File: src/rtl/usb_tx_lsfs.sv
// usb_tx_lsfs: USB low-/full-speed serial transmitter.
// Sends SYNC, a stream of bytes, an optional CRC16 and EOP, with NRZI
// encoding and bit stuffing applied to everything between SYNC and EOP.
// Bytes are pulled with a valid/ready handshake in the last clk of the bit
// that precedes each byte. Running out of bytes ends the packet.

module usb_tx_lsfs #(
  parameter int CLKS_PER_BIT = 4,
  parameter bit CRC16_EN     = 1'b1
) (
  input  logic       clk,
  input  logic       reset,
  input  logic       low_speed,
  input  logic       crc16,
  input  logic [7:0] data,
  input  logic       valid,
  output logic       ready,
  output logic [1:0] d_o,
  output logic       d_en
);

  typedef enum logic [2:0] {
    ST_IDLE = 3'd0,
    ST_SYNC = 3'd1,
    ST_DATA = 3'd2,
    ST_CRC  = 3'd3,
    ST_EOP  = 3'd4
  } state_t;

  // Last clk index of a bit time in each speed mode
  localparam logic [7:0]  FS_LAST       = 8'(CLKS_PER_BIT - 1);
  localparam logic [7:0]  LS_LAST       = 8'(8 * CLKS_PER_BIT - 1);
  localparam logic [15:0] CRC_INIT      = 16'hFFFF;
  // x^16+x^15+x^2+1 in bit-reversed form, so the register is LSB-first
  localparam logic [15:0] CRC_POLY_REFL = 16'hA001;
  localparam logic [2:0]  STUFF_RUN     = 3'd6;

  // One serial step of the LSB-first CRC16
  function automatic logic [15:0] crc16_step(input logic [15:0] crc_in,
                                             input logic        din);
    logic fb;
    fb = crc_in[0] ^ din;
    crc16_step = {1'b0, crc_in[15:1]} ^ (fb ? CRC_POLY_REFL : 16'h0000);
  endfunction

  // Line symbol for an NRZI level: lvl=1 is J, lvl=0 is K
  function automatic logic [1:0] line_sym(input logic ls, input logic lvl);
    logic [1:0] j_sym;
    j_sym    = ls ? 2'b01 : 2'b10;
    line_sym = lvl ? j_sym : ~j_sym;
  endfunction

  state_t      state_r, state_s;
  logic [7:0]  clk_cnt_r, clk_cnt_s;
  logic [3:0]  bit_cnt_r, bit_cnt_s;
  logic [7:0]  shift_r, shift_s;
  logic [15:0] crc_r, crc_s;
  logic [2:0]  ones_r, ones_s;
  logic        lvl_r, lvl_s;
  logic        ls_r, ls_s;
  logic        crc_en_r, crc_en_s;
  logic        pid_r, pid_s;
  logic [1:0]  d_o_r, d_o_s;
  logic        d_en_r, d_en_s;

  logic        ready_s;
  logic [7:0]  bit_last_s;
  logic        tick_s;
  logic        emit_s;
  logic        bit_s;
  logic        crc_upd_s;
  logic        load_s;
  logic        goto_eop_s;

  // Next-state, bit selection, NRZI/stuffing and output symbol logic
  always_comb begin
    state_s    = state_r;
    clk_cnt_s  = clk_cnt_r;
    bit_cnt_s  = bit_cnt_r;
    shift_s    = shift_r;
    crc_s      = crc_r;
    ones_s     = ones_r;
    lvl_s      = lvl_r;
    ls_s       = ls_r;
    crc_en_s   = crc_en_r;
    pid_s      = pid_r;
    d_o_s      = d_o_r;
    d_en_s     = d_en_r;
    ready_s    = 1'b0;
    emit_s     = 1'b0;
    bit_s      = 1'b0;
    crc_upd_s  = 1'b0;
    load_s     = 1'b0;
    goto_eop_s = 1'b0;
    bit_last_s = ls_r ? LS_LAST : FS_LAST;
    tick_s     = (clk_cnt_r == bit_last_s);

    if (state_r == ST_IDLE) begin
      // Idle line is J of the live speed input; line level resets to J
      clk_cnt_s = 8'd0;
      bit_cnt_s = 4'd0;
      ones_s    = 3'd0;
      crc_s     = CRC_INIT;
      lvl_s     = 1'b1;
      d_en_s    = 1'b0;
      d_o_s     = line_sym(low_speed, 1'b1);
      if (valid) begin
        // First SYNC bit (0 -> K) goes out on this very edge
        state_s  = ST_SYNC;
        ls_s     = low_speed;
        crc_en_s = crc16 & CRC16_EN;
        pid_s    = 1'b0;
        d_en_s   = 1'b1;
        emit_s   = 1'b1;
        bit_s    = 1'b0;
      end else begin
        state_s = ST_IDLE;
      end
    end else if (!tick_s) begin
      clk_cnt_s = clk_cnt_r + 8'd1;
    end else begin
      // Bit boundary: pick the next symbol
      clk_cnt_s = 8'd0;
      if ((ones_r == STUFF_RUN) && (state_r != ST_EOP)) begin
        // Stuffed 0: bit position does not advance
        emit_s = 1'b1;
        bit_s  = 1'b0;
      end else begin
        case (state_r)
          ST_SYNC: begin
            if (bit_cnt_r != 4'd7) begin
              bit_cnt_s = bit_cnt_r + 4'd1;
              emit_s    = 1'b1;
              bit_s     = (bit_cnt_r == 4'd6);
            end else begin
              load_s = 1'b1;
            end
          end
          ST_DATA: begin
            if (bit_cnt_r != 4'd7) begin
              bit_cnt_s = bit_cnt_r + 4'd1;
              emit_s    = 1'b1;
              bit_s     = shift_r[bit_cnt_s[2:0]];
              crc_upd_s = ~pid_r;
            end else begin
              load_s = 1'b1;
            end
          end
          ST_CRC: begin
            if (bit_cnt_r != 4'd15) begin
              bit_cnt_s = bit_cnt_r + 4'd1;
              emit_s    = 1'b1;
              bit_s     = ~crc_r[bit_cnt_s];
            end else begin
              goto_eop_s = 1'b1;
            end
          end
          ST_EOP: begin
            if (bit_cnt_r != 4'd2) begin
              bit_cnt_s = bit_cnt_r + 4'd1;
              d_o_s     = (bit_cnt_r == 4'd1) ? line_sym(ls_r, 1'b1) : 2'b00;
            end else begin
              state_s   = ST_IDLE;
              d_en_s    = 1'b0;
              d_o_s     = line_sym(low_speed, 1'b1);
              bit_cnt_s = 4'd0;
              lvl_s     = 1'b1;
              ones_s    = 3'd0;
            end
          end
          default: begin
            state_s = ST_IDLE;
            d_en_s  = 1'b0;
          end
        endcase
      end
    end

    // Byte boundary: take the next byte, or close the packet
    if (load_s) begin
      if (valid) begin
        ready_s   = 1'b1;
        shift_s   = data;
        pid_s     = (state_r == ST_SYNC);
        state_s   = ST_DATA;
        bit_cnt_s = 4'd0;
        emit_s    = 1'b1;
        bit_s     = data[0];
        crc_upd_s = (state_r != ST_SYNC);
      end else if (crc_en_r) begin
        state_s   = ST_CRC;
        bit_cnt_s = 4'd0;
        emit_s    = 1'b1;
        bit_s     = ~crc_r[0];
      end else begin
        goto_eop_s = 1'b1;
      end
    end else begin
      ready_s = 1'b0;
    end

    if (goto_eop_s) begin
      state_s   = ST_EOP;
      bit_cnt_s = 4'd0;
      ones_s    = 3'd0;
      d_o_s     = 2'b00;
    end else begin
      d_en_s = d_en_s;
    end

    // NRZI encode the chosen bit and track the run of ones
    if (emit_s) begin
      ones_s = bit_s ? (ones_r + 3'd1) : 3'd0;
      lvl_s  = bit_s ? lvl_r : ~lvl_r;
      d_o_s  = line_sym(ls_s, lvl_s);
      if (crc_upd_s) begin
        crc_s = crc16_step(crc_r, bit_s);
      end else begin
        crc_s = crc_s;
      end
    end else begin
      ones_s = ones_s;
    end
  end

  // State and datapath registers with synchronous active-low reset
  always_ff @(posedge clk) begin
    if (!reset) begin
      state_r   <= ST_IDLE;
      clk_cnt_r <= 8'd0;
      bit_cnt_r <= 4'd0;
      shift_r   <= 8'd0;
      crc_r     <= CRC_INIT;
      ones_r    <= 3'd0;
      lvl_r     <= 1'b1;
      ls_r      <= 1'b0;
      crc_en_r  <= 1'b0;
      pid_r     <= 1'b0;
      d_o_r     <= line_sym(low_speed, 1'b1);
      d_en_r    <= 1'b0;
    end else begin
      state_r   <= state_s;
      clk_cnt_r <= clk_cnt_s;
      bit_cnt_r <= bit_cnt_s;
      shift_r   <= shift_s;
      crc_r     <= crc_s;
      ones_r    <= ones_s;
      lvl_r     <= lvl_s;
      ls_r      <= ls_s;
      crc_en_r  <= crc_en_s;
      pid_r     <= pid_s;
      d_o_r     <= d_o_s;
      d_en_r    <= d_en_s;
    end
  end

  // ready is qualified by valid in the same clk, so it cannot be registered
  assign ready = ready_s;
  assign d_o   = d_o_r;
  assign d_en  = d_en_r;

endmodule

File: config.mk
export PLATFORM = ihp-sg13g2
export DESIGN_NAME = usb_tx_lsfs
export DESIGN_NICKNAME = d
export VERILOG_FILES = /design/src/rtl/usb_tx_lsfs.sv
export SDC_FILE = /design/constraint.sdc
export NUM_CORES = 1
export LEC_CHECK = 0
export ABC_CLOCK_PERIOD_IN_PS = 1870
export BUFFER_PORTS_ARGS = -buffer_cell sg13g2_buf_2
export CAP_MARGIN = 20
export CORE_MARGIN = 25
export CORE_UTILIZATION = 55
export CTS_CLUSTER_DIAMETER = 120
export CTS_CLUSTER_SIZE = 6
export DETAILED_ROUTE_END_ITERATION = 12
export GPL_TIMING_DRIVEN = 0
export PLACE_DENSITY_LB_ADDON = 0.1
export RECOVER_POWER = 25
export SYNTH_ARGS = -nofsm -noshare
export SYNTH_HDL_FRONTEND = slang
export SYNTH_SLANG_ARGS = --single-unit
File: constraint.sdc
create_clock -name clk -period 1.87 [get_ports clk]
set_input_delay 0.0935 -clock clk [delete_from_list [all_inputs] [get_ports clk]]
set_output_delay 0.0935 -clock clk [all_outputs]
set_load 0.01 [all_outputs]
# Word-level counts from Yosys, hierarchy flattened
# Cells that the tools add are included.
# op_classes
bitwise,8
n_reduce_logical,17
mul,0
add_sub_neg,3
div_mod_pow,0
n_eq_ne,23
muxes,109
n_shift,0
order_cmp,2
# op_table
cell,n
16-bit 2-to-1 mux,4
1-bit 2-to-1 mux,59
3-bit 2-to-1 mux,16
4-bit 2-to-1 mux,9
2-bit 2-to-1 mux,13
15-bit by 16-bit XOR with 16-bit output,1
3-bit inequality test (second input constant),4
4-bit inequality test (second input constant),3
4-bit case mux with 3 select lines,1
4-bit AND reduction,3
5-bit by 1-bit inequality test with 1-bit output (second input constant),2
8-bit by 1-bit adder with 8-bit output (second input constant),1
8-bit by 5-bit equality test with 1-bit output,1
4-bit nonzero test,2
3-bit by 2-bit equality test with 1-bit output (second input constant),2
3-bit equality test (second input constant),2
3-bit case mux with 2 select lines,1
3-bit nonzero test,2
3-bit OR reduction,2
4-bit by 5-bit less-than comparator with 1-bit output (second input constant),1
5-bit 2-to-1 mux,1
5-bit inequality test (second input constant),1
1-bit NOT,5
4-bit by 1-bit adder with 4-bit output (second input constant),1
other kinds (22),25
# totals
memories,0
ff_bits,49
rom_bits,0
ramBits,0
latchBits,0

# Longest topological paths before layout
# Gate-level depths: netlist of the first run.
# logic_depth
word_depth,17
mapped_depth,11
mapped_depth_nobuf,8

# Least setup slack after synthesis of the first run
# No wires, ideal clock.
# synth_timing
path_kind,register -> register
start,register state_r[0]
end,register d_o_r[1] (netlist: d_o[1])
stages_incl_launch_ff,10
slack_ns,0.224
required_time_ns,1.746
arrival_time_ns,1.522
n_path_buf,1
period_less_slack_ns,1.646
path_cell_list,dfrbpq_1 buf_16 xor2_1 nand4_1 nor4_2 a21oi_1 o21ai_1 or3_1 a21oi_1 or4_1
# synth_between
elab_chain_cells,12
elab_cells_between_ends,46
classes_between,eq/ne (8); mux (33); bitwise (1); reduce/logical (4)
# synth_rtl
element,line_no,source
"start, declared",53,"state_t state_r, state_s;"
"start signal, assigned",242,state_r <= state_s;
"3-bit by 2-bit equality test with 1-bit output, or another cell as far along",129,case (state_r)
1-bit case mux with 3 select lines / 1-bit logical AND (equally long branches),"129, 124",
1-bit 2-to-1 mux,124,if ((ones_r == STUFF_RUN) && (state_r != ST_EOP)) begin
1-bit 2-to-1 mux,119,end else if (!tick_s) begin
1-bit 2-to-1 mux,98,if (state_r == ST_IDLE) begin
1-bit 2-to-1 mux,190,end else if (crc_en_r) begin
1-bit 2-to-1 mux,181,if (valid) begin
1-bit 2-to-1 mux,180,if (load_s) begin
1-bit 2-to-1 mux,214,lvl_s = bit_s ? lvl_r : ~lvl_r;
2-bit 2-to-1 mux,50,line_sym = lvl ? j_sym : ~j_sym;
2-bit 2-to-1 mux,212,if (emit_s) begin
2-bit 2-to-1 mux,228,if (!reset) begin
"end signal, assigned",239,"d_o_r <= line_sym(low_speed, 1'b1);"
"end signal, assigned",252,d_o_r <= d_o_s;
"end, declared",63,"logic [1:0] d_o_r, d_o_s;"
# Several ways; a longest one is shown, not always the timed one.
# A chain may end at the register's enable or synchronous reset.

# Worst setup path after layout of the first run
# layout_timing
start,register state_r[0]
end,register crc_r[14]
# layout_between
elab_chain_cells,10
elab_cells_between_ends,28
classes_between,eq/ne (5); mux (20); reduce/logical (3)
# layout_rtl
element,line_no,source
3-bit by 1-bit equality test with 1-bit output / 3-bit by 2-bit equality test with 1-bit output (equally long branches),129,
2-bit OR reduction (no line),-,
1-bit case mux with 2 select lines,129,
1-bit 2-to-1 mux,124,
1-bit 2-to-1 mux,119,
1-bit 2-to-1 mux,98,
1-bit 2-to-1 mux,190,
1-bit 2-to-1 mux,181,
1-bit 2-to-1 mux,180,
16-bit 2-to-1 mux *,212,
"end signal, assigned",246,crc_r <= crc_s;
"end, declared",57,"logic [15:0] crc_r, crc_s;"
# Every way passes the cells marked *; elsewhere a longest branch is shown, timed or not.

==> results.md, run 1 <==
* Fin Hold WS at between 20 and 25 ps
* Worst skew pair latency at roughly 250 ps
* Worst Path Max Fanout at 8
* Max rail drop VDD at between 5000 and 6000 uV
* Critical path launch point type: flop
* P_leak at 219 nW
* YS warnings at 1
* Pwr/cell area at approximately 290 mW/mm^2
* # DRC at 0
* Vias in the first global route at roughly 3,000
* Post-Syn Area per Cell at 14.8 sq um
* Tightest Pin Transition at 353 ps
* Via density at about 6.0
* Total wire length at 11,700 microns
* Worst Path Required at between 1500 and 2000 ps
* Core ar. at 0.00991 sq mm
* H-tree Lvls at 3
* CTS buffer count at 9
* Metal4 wire length at roughly 840 microns
* Wire length on Metal3 at roughly 4800 microns
* Synth-to-layout area growth at 22.5%
* Synthesized area at roughly 0.0057 sq mm
* WP data arrival at about 1900 ps
* Final setup viols at 0
* # clock sinks at 49
* Port Buf Inserts at 15
* Hpwl dp at between 8000 and 9000 microns
* DR iter-0 viols at 192
* Worst Setup SP: state_r[0]
* Initial Util at 0.571
* Max Cap Viol at 0
* Reg2reg path depth at 13
* Share of post-route cells with drive strength above 1 at 0.137
* Wl on Metal2 at around 6000 microns
* Final ANT Viol Nets at 0
* Cell Rows at 26
* Tapcell count at 0
* IO Count at 17
* Via count at approximately 3,100
* Clock transition at the registers of the reported paths at 60 ps
* Non-Filler Instances at approximately 510
* GR Overflow Total at 0
* Hold Vio Cnt, Final at 0
* Placed cell count at between 400 and 500
* Die X at ~150 microns
* # nets final at 520
* Predominant post-synthesis flop cell: dfrbpq_1
* Hold WC Path Type: input pin to flop
* Max-fanout violation count at 0
* CTS tree: built
* Hold-critical path depth at 3
* Fin util at 0.699
* Final period utilization at 0.954
* Outcome: completed
* Wire length of the first global-routing pass at 18,400 microns
* Gr usage total at 0.0687
* Hold path startpoint: data[3]
* Clk_skew at 10.2 ps
* Die area at between 0.02 and 0.025 sq mm
* Synth Register Bits at 49
* Unique masters post-synth at 34
* Die height at 151 microns
* Slew HR at 0.859
* Clock Path Buffers at 2
* GPL Wtd Cong at ~0.47
* DRT Pass-1 Iters at 5
* Register area share after synthesis at 0.425
* Ant diodes at 0
* Filler cell count at approximately 500
* CTS root buffer: buf_4
* Post-Syn Instances at 383
* Crit end category: flop
* Wirelength per Cell at about 23 microns
* Largest net degree at the start of global routing at 9
* Fmax at 561 MHz
* Initial antenna violation count at 0
* Worst Setup Path Type: flop to flop
* Final Max Tran Viols at 0
* Fin crit period at about 1800 ps
* R2R Path Start: state_r[0]
-- per-layer routing --
layer | GRT usage | up-vias | share of wire
Metal5 | 0 | - | 0.0032
Metal4 | 0.00368 | 3 | 0.072
Metal3 | 0.103 | 129 | 0.41
Metal2 | 0.177 | 1392 | 0.51
Metal1 | - | 1573 | -
-- what timing repair did --
action                                  in CTS  in global routing
hold buffers                                 0                  0
endpoints found under the setup margin      31                 29
resized for setup                           20                 30
setup buffers                               16                 16
pin swaps                                   10                 17
-- state kept, by name, indices dropped and copies added, names as in the netlist, 2 cells and up --
signal     flops
bit_cnt_r      4
d_o            2
state_r        3
shift_r        8
ones_r         3
crc_r         16
clk_cnt_r      8
-- per-stage QoR --
step	setup slack, ps	setup TNS, ps	area (sq um)	power (mW)
6_report	86.8	0	6930	1.99
5_1_grt	-30.8	-134	6930	2.06
4_1_cts	7.09	0	6680	1.98
3_5_place_dp	-434	-7190	6300	1.55
3_3_place_gp	-88.5	-884	6140	1.54
2_1_floorplan	224	0	6000	1.50
-- cell usage after synthesis (7+ instances only) --
cell type / instances / area, sq um
nor2b_1: 7 / 63.5
a21oi_1: 32 / 290
xnor2_1: 8 / 116
nand3_1: 14 / 127
inv_1: 16 / 87.1
and2_1: 7 / 63.5
dfrbpq_1: 49 / 2400
nand2b_1: 8 / 72.6
o21ai_1: 28 / 254
nor4_1: 14 / 152
a22oi_1: 9 / 97.6
nand2_1: 44 / 319
nor2_1: 52 / 377
buf_1: 15 / 109
nor3_1: 20 / 181
-- worst max-delay path: stages, from the launching register on --
cell and delay, ps:
dfrbpq_2 210, buf_2 90, nor2_2 90, a21o_1 150, nand4_1 130, buf_4 140, nor4_2 170, a21oi_2 80
buf_2 110, buf_2 110, buf_1 100, buf_2 120, nor2_1 70, o21ai_1 80
-- cell type report --
cell class              count  area (sq um)  share of cell area
clock inverters             7          38.1             0.00550
multi-input cells         291          2930               0.423
plain buffers              24           314              0.0453
clock buffers               9           131              0.0189
tie cells                  49           356              0.0513
repair buffers             67           659              0.0951
flip-flops and latches     49          2410               0.348
inverters                  16          88.9              0.0128
-- cell families (layout without fill, tap and decap cells) --
| family | count (synthesis) | in the layout | synth area share |
|---|---|---|---|
| other | 1 | 49 | 0.00128 |
| muxes | 8 | 8 | 0.0363 |
| xor gates and xnor gates | 13 | 13 | 0.0334 |
| and+or+nand+nor | 192 | 192 | 0.298 |
| AOI/OAI and AO/OA | 78 | 78 | 0.135 |
| DFF | 49 | 49 | 0.425 |
| buffers and inverters | 42 | 123 | 0.0709 |
-- power by group --
group	switching (mW)	internal, mW
logic	0.0901	0.0650
clock network	0.258	0.189
registers	0.00850	1.38
-- worst paths after layout --
check	slack, ps	endpoint
setup / recovery	90	crc_r[14]
hold / removal	20	shift_r[3]
setup reg to reg	90	crc_r[14]
hold reg to reg	280	clk_cnt_r[0]
-- cell usage in the layout (no fill, tap or decap), drive strengths merged, types with 7 or more instances in the layout --
cell type and instances:
a21oi 32, a22oi 9, and2 7, buf 100
dfrbpq 49, inv 23, nand2 45, nand2b 8
nand3 14, nor2 52, nor2b 7, nor3 20
nor4 15, o21ai 28, tiehi 49, xnor2 8
(Power assumes the default switching activity.)
==> run 2: changes to the inputs <==
--- a/constraint.sdc
+++ b/constraint.sdc
@@ -3,2 +3,2 @@
 set_output_delay 0.0935 -clock clk [all_outputs]
-set_load 0.01 [all_outputs]
+set_load 0.02 [all_outputs]
==> run 2 against run 1 <==
Register-to-register slack about the same; critical path depth down 2; final area up 0.13%; fmax down 0.35%; final cell count down 0.78%; first-iteration DRC count up 57%; sequential cell count unchanged; clock-buffer cell count unchanged; sequential share of layout area down 0.072 points; sequential power about the same; clock skew down 0.58 ps; worst hold slack about the same; critical path type unchanged; highest routed layer unchanged.
==> results.md, run 2 (synthesis results as in run 1) <==
* Outcome: completed
* Max Cap Viol at 0
* Share of post-route cells with drive strength above 1 at 0.134
* Via density at 6.13
* Most common cell after layout, fill and taps aside: nor2_1
* Critical path launch point type: flop
* Cell Rows at 26
* Initial antenna violation count at 0
* Total wire length at 11,800 microns
* Setup TNS at 0 ps
* Wire length of the first global-routing pass at around 19,000 microns
* DRT Pass-1 Iters at 5
* Max rail drop VDD at 5200 uV
* Largest reg by FF count: crc_r
* CTS tree: built
* Gr usage total at 0.0690
* Fin crit period at between 1500 and 2000 ps
* Crit end category: flop
* Reg2reg path depth at 11
* Vias in the first global route at between 3,000 and 4,000
* Ant diodes at 0
* WP data arrival at between 1500 and 2000 ps
* Tapcell count at 0
* Largest net degree at the start of global routing at 9
* IO Count at 17
* Worst Path Required at roughly 2000 ps
* Commonest non-fill, non-tap cells in the layout: 50 x nor2_1, 49 x buf_1, 49 x tiehi
* Synth-to-layout area growth at 22.7%
* H-tree Lvls at 3
* Cell breakdown of the critical path: or4_1, nand2_1, nand4_1, buf_4, nor4_2, a221oi_1, buf_4, buf_8, and4_1, nor4_1, nand3_1
* Die X at roughly 150 microns
* Fmax at between 500 and 600 MHz
* Slew HR at 0.880
* # nets final at 516
* P_leak at 221 nW
* Via count at roughly 3,100
* DR iter-0 viols at just over 300
* Hold Vio Cnt, Final at 0
* Worst skew pair latency at roughly 250 ps
* Largest regs: crc_r (16), clk_cnt_r (8), shift_r (8)
* Port Buf Inserts at 15
* Wirelength per Cell at around 23 microns
* Initial Util at 0.571
* # clock sinks at just under 50
* CTS root buffer: buf_4
* Crit path top cell by count: buf_4
* Total chip power at 1.99 mW
* Tightest Pin Transition at between 300 and 400 ps
* Slowest-stage cell, CP: or4_1
* Number of flip-flops in the largest register at 16
* Worst Path Max Fanout at 8
* Die area at between 0.02 and 0.025 sq mm
* Worst Setup Path Type: flop to flop
* Clock Path Buffers at 2
* Clock transition at the registers of the reported paths at about 50 ps
* Worst path max stage delay at between 200 and 250 ps
* Pwr/cell area at approximately 290 mW/mm^2
* # DRC at 0
* Final setup viols at 0
* Final Max Tran Viols at 0
* Hold-critical path depth at 3
* Die height at approximately 150 microns
* CTS buffer count at 9
* GPL Wtd Cong at 0.472
* Max-fanout violation count at 0
* Final period utilization at 0.957
* Core ar. at about 0.01 sq mm
* Final ANT Viol Nets at 0
* Hpwl dp at about 8400 microns
* GR Overflow Total at 0
* Clk_skew at between 9 and 10 ps
* Hold WC Path Type: input pin to flop
## run 2: cell types whose count changed in the layout (fill, tap and decap cells not counted), sizes merged
| cell | change |
|---|---|
| dlygate4sd3 | +1 |
| buf | -5 |
## run 2: through the flow
step	util	worst slack, ps	hold slack [ps]	area [sq um]	std cells
floorplan	-	224	202	6000	431
CTS	0.675	2.55	16.4	6680	501
global placement	0.620	-88.5	263	6140	446
global route	0.700	-40.9	9.53	6930	508
finish	0.700	80.6	24.1	6930	508
detailed placement	0.636	-434	271	6300	468
## run 2: final timing paths
path	slack (ps)	start	endpoint
min reg2reg	280	clk_cnt_r[0]	clk_cnt_r[0]
max	80	ls_r	crc_r[13]
min	20	data[3]	shift_r[3]
max reg2reg	80	ls_r	crc_r[13]
## run 2: what timing repair did
action / CTS / global route
endpoints found under the setup margin: 31 / 29
endpoints found under the hold margin: 0 / 0
pin swaps: 9 / 20
hold buffers: 0 / 0
resized for setup: 21 / 32
setup buffers: 17 / 12
## run 2: layout make-up
class | count | area, sq um
Timing Repair Buffer | 63 | 664
Buffer | 24 | 307
Sequential cell | 49 | 2410
Tie cell | 49 | 356
Clock inverter | 7 | 38.1
Inverter | 16 | 88.9
Fill cell | 499 | 2970
Clock buffer | 9 | 131
Multi-Input combinational cell | 291 | 2940
## run 2: power by group
group,internal (mW),switching [mW],total (mW)
clock,0.189,0.257,0.446
sequential,1.38,0.00917,1.39
combinational,0.0651,0.0935,0.159
total,1.63,0.360,1.99
## run 2: critical path: cells and delay by family, from the launching register on
family,cells,cell delay (ps)
flops,1,220
buf+inv,3,330
simple gates,7,1000
compound gates,1,100
## run 2: metal layers
layer,global-route usage,vias up,wire length (microns),share of wire
Metal1,-,1570,-,-
Metal2,0.175,1360,5920,0.50
Metal3,0.104,171,4700,0.40
Metal4,0.00620,11,1140,0.096
Metal5,0,-,69,0.0058
==> run 3: changes to the inputs <==
--- a/config.mk
+++ b/config.mk
@@ -10,4 +10,6 @@
 export CAP_MARGIN = 20
+export CELL_PAD_IN_SITES_DETAIL_PLACEMENT = 1
+export CELL_PAD_IN_SITES_GLOBAL_PLACEMENT = 1
 export CORE_MARGIN = 25
-export CORE_UTILIZATION = 55
+export CORE_UTILIZATION = 49
 export CTS_CLUSTER_DIAMETER = 120
--- a/constraint.sdc
+++ b/constraint.sdc
@@ -3,2 +3,2 @@
 set_output_delay 0.0935 -clock clk [all_outputs]
-set_load 0.02 [all_outputs]
+set_load 0.005 [all_outputs]
==> run 3 against run 2 <==
Total power up 0.44%; highest routed layer is now Metal4; clock skew rose by 0.89 ps; largest power group unchanged; via count decreased by 0.26%; critical path type unchanged; die area rose by 8.1%; critical endpoint is now crc_r[9].
==> results.md, run 3 (synthesis results as in run 1) <==
* GR Overflow Total at 0
* Share of post-route cells with drive strength above 1 at 0.152
* Largest regs: crc_r (16), clk_cnt_r (8), shift_r (8)
* CTS buffer count at 9
* Wirelength per Cell at roughly 26 microns
* Final ANT Viol Nets at 0
* Crit end category: flop
* Worst Path Max Fanout at 8
* Placed cell count at roughly 470
* # DRC at 0
* Wire length of the first global-routing pass at around 20,000 microns
* Via count at 3,104
* Fin util at 0.622
* Cell breakdown of the critical path: buf_16, buf_16, xor2_1, buf_1, nand2_1, nor4_2, a21oi_2, buf_2, buf_4, buf_1, buf_2, nor2_1, o21ai_1
* Delay-heaviest family, CP: buffers and inverters
* Tapcell count at 0
* Pwr/cell area at 286 mW/mm^2
* Fmax at around 560 MHz
* Gr usage total at 0.0734
* Worst Path Buf+Inv at 7
* Tightest Pin Transition at roughly 240 ps
* Outcome: completed
* Initial Util at 0.501
* Hold WC Path Type: input pin to flop
* Clk_skew at 10.5 ps
* GPL Wtd Cong at 0.485
* Worst Path Required at 1990 ps
* Via density at ~6.0
* Final WS setup at 68.6 ps
* Max-fanout violation count at 0
* H-tree Lvls at 3
* Die X at ~160 microns
* DRT Pass-1 Iters at 4
* CTS root buffer: buf_4
* P_leak at about 240 nW
* Clock Path Buffers at 2
* Final period utilization at 0.963
* Clock transition at the registers of the reported paths at approximately 60 ps
* Largest net degree at the start of global routing at 9
* IO Count at 17
* Cell Rows at 28
* # clock sinks at 49
* Port Buf Inserts at 15
* Number of flip-flops in the largest register at 16
* Initial antenna violation count at 0
* Total wire length at 13,100 microns
* Crit. path cell count at 13
* Commonest non-fill, non-tap cells in the layout: 54 x buf_1, 51 x nor2_1, 49 x tiehi
* # nets final at 522
* Reg2reg path depth at 13
* Die height at about 160 microns
* Final Max Tran Viols at 0
* Non-Filler Instances at ~510
* CTS tree: built
* Vias in the first global route at approximately 3,200
* Worst skew pair latency at approximately 250 ps
* WP data arrival at 1920 ps
* Hpwl dp at around 9600 microns
* Largest reg by FF count: crc_r
* DR iter-0 viols at slightly below 200
* Ant diodes at 0
* Core ar. at roughly 0.011 sq mm
* Critical path launch point type: flop
* Placement Setup Slack at -468 ps
* Worst Setup Path Type: flop to flop
* Hold Vio Cnt, Final at 0
* Synth-to-layout area growth at 24.0%
* Slew HR at 0.903
* Slowest-stage cell, CP: dfrbpq_2
* Max rail drop VDD at between 2000 and 2500 uV
* Max Cap Viol at 0
* RSZ-0062 raised after global routing: yes
* Hold-critical path depth at 3
* Worst path max stage delay at 230 ps
* Die area at 0.0248 sq mm
* Most common cell after layout, fill and taps aside: buf_1
* Fin crit period at 1800 ps
* Final setup viols at 0
run 3: cell count changes in the layout (fill, tap and decap cells not counted), moves of 3 or more:
| cell | change |
|---|---|
| buf_1 | +5 |
| buf_8 | +3 |
| dfrbpq_1 | -4 |
| dfrbpq_2 | +4 |
run 3: cell type report:
| type | instances | area, sq um |
|---|---|---|
| multi-input cells | 291 | 2980 |
| repair buffers | 69 | 688 |
| inverters | 16 | 88.9 |
| tie cells | 49 | 356 |
| clock buffers | 9 | 131 |
| flip-flops and latches | 49 | 2410 |
| fillers | 801 | 4270 |
| plain buffers | 24 | 312 |
| clock inverters | 7 | 38.1 |
run 3: through the flow:
step	hold WS [ps]	power, mW	cell area [sq um]	setup TNS [ps]
CTS	15.8	1.99	6660	0
floorplan	202	1.50	6000	0
detailed placement	277	1.55	6300	-8370
global placement	270	1.54	6140	-1740
finish	29.6	2.00	7010	0
global route	0.120	2.08	7010	-258
run 3: power by group:
| group | switching, mW | internal (mW) |
|---|---|---|
| logic | 0.0951 | 0.0692 |
| registers | 0.00969 | 1.38 |
| clock network | 0.259 | 0.189 |
run 3: timing repair:
| action | 4_1_cts | 5_1_grt |
|---|---|---|
| setup buffers | 13 | 18 |
| hold buffers | 0 | 2 |
| hold endpoints to repair | 0 | 2 |
| pin swaps | 12 | 25 |
| endpoints found under the setup margin | 36 | 24 |
| resized for setup | 23 | 37 |
run 3: worst register-to-register path, delay by kind of cell, from the launching register on:
kind            cells  stage delay (ps)
flops               1              230
xor+xnor            1              130
compound gates      2              200
buf+inv             7              710
simple gates        3              390
run 3: per-layer routing:
layer,GRT usage,up-vias,routed length (microns)
Metal1,-,1580,-
Metal4,0.00583,0,760
Metal2,0.193,1424,7110
Metal3,0.105,100,5240
Metal5,0,-,0
run 3: path summary, 6_finish.rpt:
path | startpoint | end | slack [ps]
hold reg to reg | clk_cnt_r[0] | clk_cnt_r[0] | 290
setup reg to reg | state_r[0] | crc_r[9] | 70
setup / recovery | state_r[0] | crc_r[9] | 70
hold / removal | data[3] | shift_r[3] | 30
